File: config.mk
export PLATFORM = ihp-sg13g2
export DESIGN_NAME = fwd_bypass_net
export DESIGN_NICKNAME = d
export VERILOG_FILES = /design/src/rtl/fwd_bypass_net.sv
export SDC_FILE = /design/constraint.sdc
export NUM_CORES = 1
export LEC_CHECK = 0
export BUFFER_PORTS_ARGS = -buffer_cell sg13g2_buf_2
export CORE_MARGIN = 25
export CORE_UTILIZATION = 32
export DETAILED_ROUTE_END_ITERATION = 10
export GPL_TIMING_DRIVEN = 0
export PLACE_DENSITY = 0.65
export SETUP_SLACK_MARGIN = 0.5
export SLEW_MARGIN = 5
export SYNTH_ARGS = -nofsm -noshare
export SYNTH_HDL_FRONTEND = slang
export SYNTH_SLANG_ARGS = --single-unit
File: constraint.sdc
create_clock -name clk -period 1.6 [get_ports clk]
set_clock_uncertainty 0.2 [all_clocks]
set_input_delay 0 -clock clk [delete_from_list [all_inputs] [get_ports clk]]
set_output_delay 0 -clock clk [all_outputs]
set_load 0.05 [all_outputs]
File: src/rtl/fwd_bypass_net.sv
// Decode-stage operand bypass network with an in-flight hazard scoreboard.
// Each tracked stage holds {valid, addr, rdy, data}; read ports pick the youngest matching producer.
module fwd_bypass_net #(
  parameter int unsigned W     = 32,
  parameter int unsigned NRD   = 2,
  parameter int unsigned DEPTH = 3,
  parameter int unsigned AW    = 5
) (
  input  logic                             clk,
  input  logic                             rst_n,
  input  logic                             iss_valid,
  input  logic                             iss_wen,
  input  logic [AW-1:0]                    iss_waddr,
  input  logic [DEPTH-1:0]                 st_wvalid,
  input  logic [DEPTH*W-1:0]               st_wdata,
  input  logic                             flush,
  input  logic [NRD*AW-1:0]                rd_addr,
  input  logic [NRD*W-1:0]                 rd_regfile,
  output logic [NRD*W-1:0]                 rd_data,
  output logic [NRD*$clog2(DEPTH+1)-1:0]   rd_src,
  output logic                             stall
);

  localparam int unsigned SW = $clog2(DEPTH + 1);

  // Index i holds stage i+1; index 0 is the youngest (EX).
  logic [DEPTH-1:0]         valid_q;
  logic [DEPTH-1:0]         rdy_q;
  logic [DEPTH-1:0][AW-1:0] addr_q;
  logic [DEPTH-1:0][W-1:0]  data_q;

  logic [DEPTH-1:0]         eff_rdy;
  logic [DEPTH-1:0][W-1:0]  eff_data;
  logic [NRD-1:0]           hazard;
  logic [AW-1:0]            raddr;
  logic                     hit;

  // A ready entry keeps its captured value; a late write strobe on that stage is ignored.
  always_comb begin
    for (int i = 0; i < DEPTH; i++) begin
      eff_rdy[i]  = rdy_q[i] | st_wvalid[i];
      eff_data[i] = (st_wvalid[i] && !rdy_q[i]) ? st_wdata[i*W +: W] : data_q[i];
    end
  end

  always_comb begin
    hazard  = '0;
    rd_data = rd_regfile;
    rd_src  = '0;
    raddr   = '0;
    hit     = 1'b0;
    for (int p = 0; p < NRD; p++) begin
      raddr = rd_addr[p*AW +: AW];
      hit   = 1'b0;
      for (int i = 0; i < DEPTH; i++) begin
        if (!hit && valid_q[i] && (addr_q[i] == raddr) && (raddr != '0)) begin
          hit                = 1'b1;
          rd_src[p*SW +: SW] = SW'(i + 1);
          if (eff_rdy[i]) begin
            rd_data[p*W +: W] = eff_data[i];
          end else begin
            hazard[p] = 1'b1;
          end
        end
      end
    end
  end

  assign stall = |hazard;

  always_ff @(posedge clk or negedge rst_n) begin
    if (!rst_n) begin
      valid_q <= '0;
      rdy_q   <= '0;
      addr_q  <= '0;
      data_q  <= '0;
    end else begin
      for (int i = 1; i < DEPTH; i++) begin
        valid_q[i] <= valid_q[i-1] & ~flush;
        rdy_q[i]   <= eff_rdy[i-1] & ~flush;
        addr_q[i]  <= addr_q[i-1];
        data_q[i]  <= eff_data[i-1];
      end
      // A stalled issue becomes a bubble; register 0 is never tracked.
      valid_q[0] <= iss_valid & iss_wen & ~stall & (iss_waddr != '0) & ~flush;
      rdy_q[0]   <= 1'b0;
      addr_q[0]  <= iss_waddr;
      data_q[0]  <= '0;
    end
  end

endmodule

File: ihp-sg13g2_excerpts/config.mk
# From ihp-sg13g2/config.mk (excerpt)
# The design's config.mk overrides what is set with ?=.
export DONT_USE_CELLS += \
sg13g2_lgcp_1 \
sg13g2_sighold \
sg13g2_slgcp_1 \
sg13g2_dfrbp_2
export MIN_ROUTING_LAYER    ?= Metal2
export MAX_ROUTING_LAYER    ?= Metal5
File: ihp-sg13g2_excerpts/tech.lef
# From ihp-sg13g2/lef/sg13g2_tech.lef (excerpt)
LAYER Metal1
  TYPE ROUTING ;
  DIRECTION HORIZONTAL ;
  PITCH 0.42 ;
  WIDTH 0.16 ;
END Metal1
LAYER Metal2
  TYPE ROUTING ;
  DIRECTION VERTICAL ;
  PITCH 0.48 ;
  WIDTH 0.20 ;
END Metal2
LAYER Metal3
  TYPE ROUTING ;
  DIRECTION HORIZONTAL ;
  PITCH 0.42 ;
  WIDTH 0.20 ;
END Metal3
LAYER Metal4
  TYPE ROUTING ;
  DIRECTION VERTICAL ;
  PITCH 0.48 ;
  WIDTH 0.20 ;
END Metal4
LAYER Metal5
  TYPE ROUTING ;
  DIRECTION HORIZONTAL ;
  PITCH 0.42 ;
  WIDTH 0.20 ;
END Metal5
# From ihp-sg13g2/lef/sg13g2_stdcell.lef (excerpt)
SITE CoreSite
  CLASS CORE ;
  SIZE 0.48 BY 3.78 ;
END CoreSite
File: ihp-sg13g2_excerpts/setRC.tcl
# From ihp-sg13g2/setRC.tcl (excerpt)
# Resistance in kohm and capacitance in pF, per um of wire. Final timing uses extracted values instead.
set_layer_rc -layer Metal2 -resistance 2.53519E-03 -capacitance 1.69121E-04
set_layer_rc -layer Metal3 -resistance 1.54329E-03 -capacitance 1.82832E-04
set_layer_rc -layer Metal4 -resistance 6.31424E-04 -capacitance 1.66454E-04
set_layer_rc -layer Metal5 -resistance 6.84051E-04 -capacitance 8.57431E-05
set_wire_rc -signal -resistance 2.07259E-03 -capacitance 1.73072E-04
set_wire_rc -clock -resistance 2.48603E-03 -capacitance 1.44812E-04
File: ihp-sg13g2_excerpts/cells.lib
/* Excerpt of the cell library that the flow read, with its values unchanged. Cells: for some kinds
   of gate, the type with the most instances after synthesis of run 1. Some cells of the worst setup
   path after synthesis of run 1 are included. Some of that path's arcs have their delay table, with
   only the index points near the path's slews and loads. Of an arc's conditions, only those that
   set its delay on the path are kept. The other tables are samples, cut to their first index
   points. Other cells, attributes and tables are omitted. */
/* ihp-sg13g2/lib/sg13g2_stdcell_typ_1p20V_25C.lib */
library (sg13g2_stdcell_typ_1p20V_25C) {
  delay_model : table_lookup;
  capacitive_load_unit (1,pf);
  leakage_power_unit : "1pW";
  time_unit : "1ns";
  voltage_unit : "1V";
  nom_temperature : 25;
  nom_voltage : 1.2;
  operating_conditions (sg13g2_stdcell_typ_1p20V_25C) {
    process : 1;
    temperature : 25;
    voltage : 1.2;
  }
  lu_table_template (TIMING_DELAY_7x7ds1) {
    variable_1 : input_net_transition;
    variable_2 : total_output_net_capacitance;
  }
  power_lut_template (passive_POWER_7x1ds1) {
    variable_1 : input_transition_time;
  }
  cell (sg13g2_a21o_1) {
    area : 12.7008;
    cell_leakage_power : 158.296;
    pin (X) {
      direction : "output";
      function : "((A1*A2)+B1)";
    }
    pin (A1) {
      direction : "input";
      capacitance : 0.00271758;
    }
    pin (A2) {
      direction : "input";
      capacitance : 0.00280734;
    }
    pin (B1) {
      direction : "input";
      capacitance : 0.00263163;
    }
  }
  cell (sg13g2_a221oi_1) {
    area : 14.5152;
    pin (Y) {
      direction : "output";
      function : "!((A1*A2)+(B1*B2)+C1)";
      timing () {
        related_pin : "B2";
        timing_sense : negative_unate;
        timing_type : combinational;
        when : "(A1 * !A2 * B1 * !C1)";
        cell_rise (TIMING_DELAY_7x7ds1) {
          index_1 ("0.0186, 0.0966");
          index_2 ("0.001, 0.0234, 0.039");
          values ( \
            "0.107336, 0.3069, 0.444153", \
            "0.136267, 0.33759, 0.475176" \
          );
        }
      }
    }
    pin (A1) {
      direction : "input";
      capacitance : 0.00296655;
    }
    pin (A2) {
      direction : "input";
      capacitance : 0.00300247;
    }
    pin (B1) {
      direction : "input";
      capacitance : 0.00292453;
    }
    pin (B2) {
      direction : "input";
      capacitance : 0.00302059;
    }
    pin (C1) {
      direction : "input";
      capacitance : 0.0028559;
    }
  }
  cell (sg13g2_buf_8) {
    area : 23.5872;
    pin (X) {
      direction : "output";
      function : "A";
      timing () {
        related_pin : "A";
        timing_sense : positive_unate;
        timing_type : combinational;
        cell_rise (TIMING_DELAY_7x7ds1) {
          index_1 ("0.3294, 0.6408");
          index_2 ("0.001, 0.1872");
          values ( \
            "0.153844, 0.234287", \
            "0.202884, 0.292883" \
          );
        }
      }
    }
    pin (A) {
      direction : "input";
      capacitance : 0.00856578;
    }
  }
  cell (sg13g2_dfrbpq_1) {
    area : 48.9888;
    cell_leakage_power : 510.516;
    pin (Q) {
      direction : "output";
      function : "IQ";
      timing () {
        related_pin : "CLK";
        timing_sense : non_unate;
        timing_type : rising_edge;
        cell_fall (TIMING_DELAY_7x7ds1) {
          index_1 ("0.0186, 0.0966, 0.174");
          index_2 ("0.001, 0.0234, 0.039");
          values ( \
            "0.154285, 0.209118, 0.243731", \
            "0.191894, 0.246853, 0.281603", \
            "0.217177, 0.272107, 0.306819" \
          );
        }
      }
    }
    pin (CLK) {
      direction : "input";
      capacitance : 0.00276968;
      internal_power () {
        rise_power (passive_POWER_7x1ds1) {
          index_1 ("0.0186, 0.0966");
          values ( \
            "0.0110468, 0.0106605" \
          );
        }
      }
    }
    pin (D) {
      direction : "input";
      capacitance : 0.00141962;
    }
    pin (RESET_B) {
      direction : "input";
      capacitance : 0.00508666;
    }
    ff (IQ,IQN) {
      clear : "RESET_B'";
      clocked_on : "CLK";
      next_state : "D";
    }
  }
  cell (sg13g2_mux2_1) {
    area : 18.144;
    cell_leakage_power : 246.339;
    pin (X) {
      direction : "output";
      function : "(!S*A0)+(S*A1)";
      timing () {
        related_pin : "S";
        timing_sense : negative_unate;
        timing_type : combinational;
        when : "(A0 * !A1)";
        cell_fall (TIMING_DELAY_7x7ds1) {
          index_1 ("0.0186, 0.0966, 0.174");
          index_2 ("0.001, 0.0234");
          values ( \
            "0.138607, 0.204684", \
            "0.171992, 0.237997", \
            "0.193266, 0.259153" \
          );
        }
      }
    }
    pin (A0) {
      direction : "input";
      capacitance : 0.00278055;
    }
    pin (A1) {
      direction : "input";
      capacitance : 0.00288461;
    }
    pin (S) {
      direction : "input";
      capacitance : 0.00505031;
    }
  }
  cell (sg13g2_nand2_1) {
    area : 7.2576;
    pin (Y) {
      direction : "output";
      function : "!(A*B)";
      timing () {
        related_pin : "A";
        timing_sense : negative_unate;
        timing_type : combinational;
        cell_fall (TIMING_DELAY_7x7ds1) {
          index_1 ("0.174, 0.3294");
          index_2 ("0.001, 0.0234, 0.039");
          values ( \
            "0.0657727, 0.201198, 0.27019", \
            "0.083334, 0.257155, 0.338092" \
          );
        }
      }
    }
    pin (A) {
      direction : "input";
      capacitance : 0.00288593;
    }
    pin (B) {
      direction : "input";
      capacitance : 0.00297812;
    }
  }
  cell (sg13g2_nor2b_1) {
    area : 9.072;
    cell_leakage_power : 130.258;
    pin (Y) {
      direction : "output";
      function : "!(A+!B_N)";
    }
    pin (A) {
      direction : "input";
      capacitance : 0.00292348;
    }
    pin (B_N) {
      direction : "input";
      capacitance : 0.00226593;
    }
  }
  cell (sg13g2_nor4_2) {
    area : 21.7728;
    pin (Y) {
      direction : "output";
      function : "!(A+B+C+D)";
      timing () {
        related_pin : "C";
        timing_sense : negative_unate;
        timing_type : combinational;
        cell_rise (TIMING_DELAY_7x7ds1) {
          index_1 ("0.0186, 0.0966");
          index_2 ("0.001, 0.0468");
          values ( \
            "0.0914896, 0.366506", \
            "0.115165, 0.392629" \
          );
        }
      }
    }
    pin (A) {
      direction : "input";
      capacitance : 0.00575888;
    }
    pin (B) {
      direction : "input";
      capacitance : 0.00571716;
    }
    pin (C) {
      direction : "input";
      capacitance : 0.00567206;
    }
    pin (D) {
      direction : "input";
      capacitance : 0.00553397;
    }
  }
  cell (sg13g2_or2_1) {
    area : 9.072;
    pin (X) {
      direction : "output";
      function : "(A+B)";
      timing () {
        related_pin : "A";
        timing_sense : positive_unate;
        timing_type : combinational;
        cell_fall (TIMING_DELAY_7x7ds1) {
          index_1 ("0.0186, 0.0966");
          index_2 ("0.001, 0.0234");
          values ( \
            "0.0927283, 0.157376", \
            "0.122088, 0.187558" \
          );
        }
      }
    }
    pin (A) {
      direction : "input";
      capacitance : 0.00246875;
    }
    pin (B) {
      direction : "input";
      capacitance : 0.00229712;
    }
  }
}
* Use of the excerpt's cells after synthesis of run 1 *
instances and area
  cell type                      number  area (sq um)
  mux2_1                         155     2812.3
  dfrbpq_1                       84      4115.1
  nor2b_1                        69      626.0
  a21o_1                         66      838.3
  buf_8                          8       188.7
  nand2_1                        7       50.8
  or2_1                          6       54.4
  a221oi_1                       3       43.5
  nor4_2                         2       43.5
  types not in the excerpt (19)  187     1896.5
  total                          587     10669.2

* Worst setup path after synthesis of run 1, arc by arc *
No wires, ideal clock.

launch
  path type = reg-to-output
  clock arrival at the launching flip-flop = 0.0000 ns

arcs
  cell type  arc     transitions  input transition (ns)  output load (pF)  arc delay (ns)
  dfrbpq_1   CLK->Q  rise->fall   0.0000                 0.0118            0.1718
  or2_1      A->X    fall->fall   0.0455                 0.0030            0.1085
  a221oi_1   B2->Y   fall->rise   0.0281                 0.0088            0.1804
  nand2_1    A->Y    rise->fall   0.1782                 0.0056            0.0945
  nor4_2     C->Y    fall->rise   0.0714                 0.0363            0.3209
  buf_8      A->X    rise->rise   0.3600                 0.0510            0.1805
  mux2_1     S->X    rise->fall   0.0522                 0.0028            0.1582
  a21o_1     A2->X   fall->fall   0.0352                 0.0500            0.2327

end of the path
  data arrival time = 1.4475 ns
  required time = 1.4000 ns
  slack = -0.0475 ns

==> flow_metrics.env, run 1 <==
export IMPL_synth_compound_area_share_pct=12.50
export IMPL_rows=47
export IMPL_p_comb_share_pct=18.1
export IMPL_grt_usage_pct=9.706
export IMPL_cellPowerDensity_mw_per_mm2=353.3
export IMPL_port_buffers=247
export IMPL_routed_wl_um=40540
export IMPL_clock_sinks=84
export IMPL_ant_nets=0
export IMPL_grt_overflow=0
export IMPL_ctsRootBufferMaster="buf_8"
export IMPL_grt_max_degree=17
export IMPL_failed_checks="hold timing, fanout limit, setup timing"
export IMPL_placed_cell_area_mm2=0.01355
export IMPL_drv_fanout=1
export IMPL_numCtsBuffers=17
export IMPL_die_h_um=232.6
export IMPL_design_area_mm2=0.01831
export IMPL_drtIter0Drc=267
export IMPL_fin_hold_ws_ps=-292.1
export IMPL_dp_hpwl_um=31140
export IMPL_setup_ws_ps=-469.5
export IMPL_vias=6031
export IMPL_p_leak_nw=1086
export IMPL_clkTransAtPathRegs_ps=30
export IMPL_worstSetupStartpoint="addr_q[0]$_DFF_PN0_"
export IMPL_postCtsHoldBufs=53
export IMPL_synth_simple_gate_area_share_pct=13.21
export IMPL_synthMuxAreaShare_pct=26.36
export IMPL_power_frac_clock_pct=35.8
export IMPL_start_kind="flop"
export IMPL_rsz0062_at_grt="yes"
export IMPL_dr_pass1_iters=4
export IMPL_dieArea_mm2=0.05411
export IMPL_synth_largest_area_cell="dfrbpq_1"
export IMPL_synth_area_leaders="dfrbpq_1 39%, mux2_1 26%, a21o_1 7.9%"
export IMPL_final_instance_count_excl_fill=1037
export IMPL_status="finished with violations"
export IMPL_dp_cells=886
export IMPL_crit_reg2reg_launch="addr_q[0]$_DFF_PN0_"
export IMPL_synth_seq_cells=84
export IMPL_syn_inst=587
export IMPL_worstMarginPinSlew_ps=332.2
export IMPL_cts_path_max_buffers=2
export IMPL_diodes=0
export IMPL_nFillCells=1718
export IMPL_grt_pass1_wl_um=56380
export IMPL_synth_xor_area_share_pct=3.809
export IMPL_synth_nets=770
export IMPL_pre_cts_ws_ps=-790.0
export IMPL_cts_htree_levels=4
export IMPL_peakVddDrop_v=0.007263
export IMPL_area_growth_pct=71.62
export IMPL_crit_type="reg -> out"
export IMPL_clk_latency_ps=300
export IMPL_fin_nets=1207
export IMPL_p_seq_share_pct=46.2
export IMPL_min_period_over_period_pct=129.3
export IMPL_n_tap_cell=0
export IMPL_max_freq_mhz=483.2
export IMPL_crit_fanout=3
export IMPL_drive_gt1_share_pct=42.82
export IMPL_setup_viol=70
export IMPL_intPower_w=0.005145
export IMPL_worst_ep_arrival_time_ps=1870
export IMPL_synth_top_area_share_pct=38.57
export IMPL_die_x_um=232.6
export IMPL_hold_viol=39
export IMPL_drv_cap=0
export IMPL_p_sw_share_pct=20.46
export IMPL_synth_cell_types=28
export IMPL_p_switching_w=0.001324
export IMPL_viasPerCell=5.816
export IMPL_drc=0
export IMPL_hp_start="st_wdata[63]"
export IMPL_antenna_found_initial=0
export IMPL_maxSlewViolCount=0
export IMPL_endpoint_kind="output port"
export IMPL_hp_class="in -> reg"
export IMPL_critPathRequiredTime_ps=1400
export IMPL_grt_pass1_vias=6502
export IMPL_design_core_area_mm2=0.03232
export IMPL_power_w=0.006470
export IMPL_wl_per_cell_um=39.10
export IMPL_synth_area_mm2=0.01067
export IMPL_cts_tree="done"
export IMPL_min_period_ps=2069
export IMPL_synth_area_per_cell_um2=18.18
export IMPL_synth_warnings=1
export IMPL_initial_core_util_pct=33.02
export IMPL_synth_seq_area_share_pct=38.57
export IMPL_gp_congestion=0.5956
export IMPL_slew_headroom_pct=86.75
export IMPL_ios=252
export IMPL_synth_comb_area_leader="multiplexers"
cells by family after synthesis:
| logic type | after synthesis |
|---|---|
| simple gates | 151 |
| flops | 84 |
| xor+xnor | 28 |
| buf+inv | 57 |
| mux | 155 |
| compound gates | 112 |
metal layers:
layer	global-route usage (%)	wire length [um]	up-vias
Metal1	-	-	3046
Metal4	0.2320	974	4
Metal2	23.13	21160	2852
Metal3	16.11	18340	129
Metal5	0.06376	68	-
Yosys cell counts:
master    instances
nand3_1           4
or4_1             1
or2_1             6
a21oi_1           6
xnor2_1           3
dfrbpq_1         84
xor2_1           25
nand2b_1          2
a22oi_1          35
buf_8             8
nand4_1           1
nand2_1           7
nor4_2            2
nor2_1           10
buf_4             7
nor2b_1          69
buf_2             6
inv_1             8
nor3_1            2
nand3b_1          1
mux2_1          155
and2_1           35
nor4_1            7
a21o_1           66
a221oi_1          3
buf_1            28
o21ai_1           2
and4_1            4
worst max-delay path, cell delays in order, from the launching register on:
cell and delay [ps]:
dfrbpq_2 190, xor2_1 110, nor4_2 220, buf_1 120, a21o_1 140, buf_1 90, buf_1 60, buf_2 70
buf_1 60, buf_2 70, buf_2 70, buf_1 70, buf_1 80, buf_1 70, a21oi_2 40, buf_8 100
through the flow:
step	setup TNS (ps)	util [%]
global route	-38330	56.66
global placement	-20390	40.77
floorplan	0	-
CTS	-29400	55.36
detailed placement	-41880	41.94
finish	-29710	56.66
final cells by class:
| type | instances | area [um^2] | area share [%] |
|---|---|---|---|
| Inverter | 8 | 43.55 | 0.2378 |
| Multi-Input combinational cell | 446 | 6178 | 33.74 |
| Timing Repair Buffer | 418 | 6131 | 33.48 |
| Buffer | 49 | 994.3 | 5.430 |
| Clock buffer | 20 | 771.1 | 4.211 |
| Sequential cell | 84 | 4130 | 22.55 |
| Clock inverter | 12 | 65.32 | 0.3567 |
path summary, 6_finish.rpt:
path                                         to  slack (ps)  cells after the start
max                                   rd_src[1]        -470                     15
min                        data_q[95]$_DFF_PN0_        -290                      3
max reg2reg                valid_q[0]$_DFF_PN0_        -460                     15
min reg2reg                 addr_q[5]$_DFF_PN0_          20                      0
max in group asynchronous   addr_q[1]$_DFF_PN0_         650                      5
min in group asynchronous  data_q[85]$_DFF_PN0_         -10                      2
repair_timing:
action | CTS | global route
gates resized for setup | 290 | 38
pin swaps | 34 | 40
endpoints found under the hold margin | 81 | 32
setup buffers | 59 | 7
setup endpoints to repair | 110 | 99
layout by cell type (no fill, tap or decap), types with 10 or more instances in the layout:
cell type / n
buf_2: 195
mux2_1: 155
buf_8: 102
buf_1: 80
dfrbpq_1: 76
nor2b_1: 68
a21o_2: 64
dlygate4sd3_1: 52
buf_16: 47
and2_1: 35
a22oi_1: 35
xor2_1: 25
inv_1: 20
buf_4: 10
flip-flops by register name, summed over array words and instances (netlist names):
| register | cells |
|---|---|
| valid_q | 3 |
| data_q | 64 |
| addr_q | 15 |
| rdy_q | 2 |
power by group through the flow:
stage	registers, W	logic (W)	clock network (W)
global placement	0.00301	0.000837	0
finish	0.00299	0.00117	0.00231
global route	0.00299	0.00124	0.00244
detailed placement	0.00301	0.000872	0
floorplan	0.00300	0.000500	0
CTS	0.00298	0.00113	0.00235
(Power assumes the default switching activity.)
==> run 2: changes to the inputs <==
Settings changed: CORE_UTILIZATION 32 to 47, PLACE_DENSITY 0.65 to 0.87.
==> flow_metrics.env, run 2 (synthesized netlist as in run 1, its figures left out) <==
export IMPL_setup_ws_ps=-629.7
export IMPL_vias=6677
export IMPL_worst_ep_arrival_time_ps=2030
export IMPL_routed_wl_um=42010
export IMPL_fin_hold_ws_ps=-274.4
export IMPL_worstMarginPinSlew_ps=316.0
export IMPL_crit_fanout=2
export IMPL_mostFrequentLayoutCell="buf_2"
export IMPL_pre_cts_ws_ps=-741.0
export IMPL_setup_tns_ps=-34460
export IMPL_dieArea_mm2=0.04027
export IMPL_drtIter0Drc=470
export IMPL_ctsRootBufferMaster="buf_8"
export IMPL_peakVddDrop_v=0.005962
export IMPL_start_kind="flop"
export IMPL_max_freq_mhz=448.5
export IMPL_cts_path_max_buffers=2
export IMPL_antenna_found_initial=0
export IMPL_die_x_um=200.7
export IMPL_dr_pass1_iters=5
export IMPL_viasPerCell=6.426
export IMPL_diodes=0
export IMPL_maxSlewViolCount=0
export IMPL_critPathRequiredTime_ps=1400
export IMPL_hold_viol=32
export IMPL_design_core_area_mm2=0.02208
export IMPL_clock_sinks=84
export IMPL_crit_type="reg -> out"
export IMPL_min_period_over_period_pct=139.4
export IMPL_top_register="data_q"
export IMPL_hp_class="in -> reg"
export IMPL_ant_nets=0
export IMPL_cts_tree="done"
export IMPL_top_layer="Metal5"
export IMPL_status="finished with violations"
export IMPL_postLayoutCoreUtil_pct=83.59
export IMPL_grt_pass1_vias=6606
export IMPL_power_w=0.006500
export IMPL_largest_register_ff_count=64
export IMPL_ios=252
export IMPL_wl_metal2_um=21450
export IMPL_dp_hpwl_um=28460
export IMPL_grt_usage_pct=13.29
export IMPL_initial_core_util_pct=48.33
export IMPL_p_leak_nw=481.5
export IMPL_wl_metal3_um=17400
export IMPL_nFillCells=696
export IMPL_numCtsBuffers=17
export IMPL_die_h_um=200.7
export IMPL_most_common_layout_cells="196 x buf_2, 151 x mux2_1, 95 x buf_8, 76 x buf_1, 74 x dfrbpq_1"
export IMPL_postCtsHoldBufs=54
export IMPL_cellPowerDensity_mw_per_mm2=352.2
export IMPL_drc=0
export IMPL_endpoint_kind="output port"
export IMPL_fin_nets=1209
export IMPL_drive_gt1_share_pct=44.27
export IMPL_wl_metal4_um=3095
export IMPL_grt_overflow=0
export IMPL_port_buffers=247
export IMPL_clk_latency_ps=300
export IMPL_failed_checks="hold timing, fanout limit, setup timing"
export IMPL_clkTransAtPathRegs_ps=30
export IMPL_min_period_ps=2230
export IMPL_setup_viol=69
export IMPL_drv_fanout=1
export IMPL_area_growth_pct=72.95
export IMPL_grt_pass1_wl_um=56970
export IMPL_slew_headroom_pct=87.40
export IMPL_rsz0062_at_grt="yes"
export IMPL_gp_congestion=0.6136
export IMPL_rows=39
export IMPL_reg_largest_list="data_q: 64 flops, addr_q: 15 flops, valid_q: 3 flops"
export IMPL_drv_cap=0
export IMPL_grt_max_degree=17
export IMPL_n_tap_cell=0
export IMPL_wl_per_cell_um=40.43
export IMPL_cts_htree_levels=4
-- run 2: worst paths after layout --
path                                 startpoint                   end  slack [ps]  cells after the start
setup / recovery           addr_q[12]$_DFF_PN0_             rd_src[3]        -630                     17
hold / removal                     st_wdata[41]  data_q[73]$_DFF_PN0_        -270                      2
setup reg to reg            addr_q[2]$_DFF_PN0_  valid_q[0]$_DFF_PN0_        -260                     11
hold reg to reg             addr_q[5]$_DFF_PN0_  addr_q[10]$_DFF_PN0_          40                      0
max in group asynchronous                 rst_n   addr_q[1]$_DFF_PN0_         560                      6
min in group asynchronous                 rst_n  data_q[69]$_DFF_PN0_          40                      3
-- run 2: power breakdown --
part           switching, W  internal, W  total (W)
Combinational      0.000551     0.000660    0.00121
Clock              0.000757      0.00154    0.00230
Sequential        0.0000314      0.00296    0.00299
Total               0.00134      0.00516    0.00650
-- run 2: metal layers --
layer	up-vias	global-route usage (%)
Metal1	3048	-
Metal2	3229	33.96
Metal4	10	1.184
Metal3	390	19.69
Metal5	-	0
-- run 2: layout make-up --
class	count	area, um^2	share of cell area [%]
clock buffers	20	771.1	4.179
plain buffers	49	1031	5.584
repair buffers	420	6211	33.65
flip-flops and latches	84	4133	22.40
multi-input cells	446	6198	33.59
inverters	8	45.36	0.2458
clock inverters	12	65.32	0.3539
-- run 2: through the flow --
step | instance area, um^2 | std cells | hold slack (ps)
2_1_floorplan | 10940 | 587 | -167.9
4_1_cts | 17790 | 1018 | -296.3
3_5_place_dp | 13550 | 886 | -102.0
5_1_grt | 18450 | 1039 | -298.4
3_3_place_gp | 13180 | 834 | -101.6
6_report | 18450 | 1039 | -274.4
-- run 2: what timing repair did --
item / in CTS / in global routing
resized for setup: 281 / 54
setup buffers: 46 / 21
pin swaps: 31 / 30
endpoints found under the setup margin: 105 / 106
endpoints found under the hold margin: 75 / 32
-- run 2: worst max-delay path, stage by stage (launching register included) --
cell,delay (ps)
dfrbpq_2,200
xor2_1,120
nor4_2,150
nand4_1,200
buf_1,130
buf_1,90
buf_1,70
buf_1,60
buf_1,60
buf_1,70
buf_1,70
buf_1,60
buf_1,60
buf_1,60
buf_1,70
buf_2,80
a21oi_2,70
buf_8,100
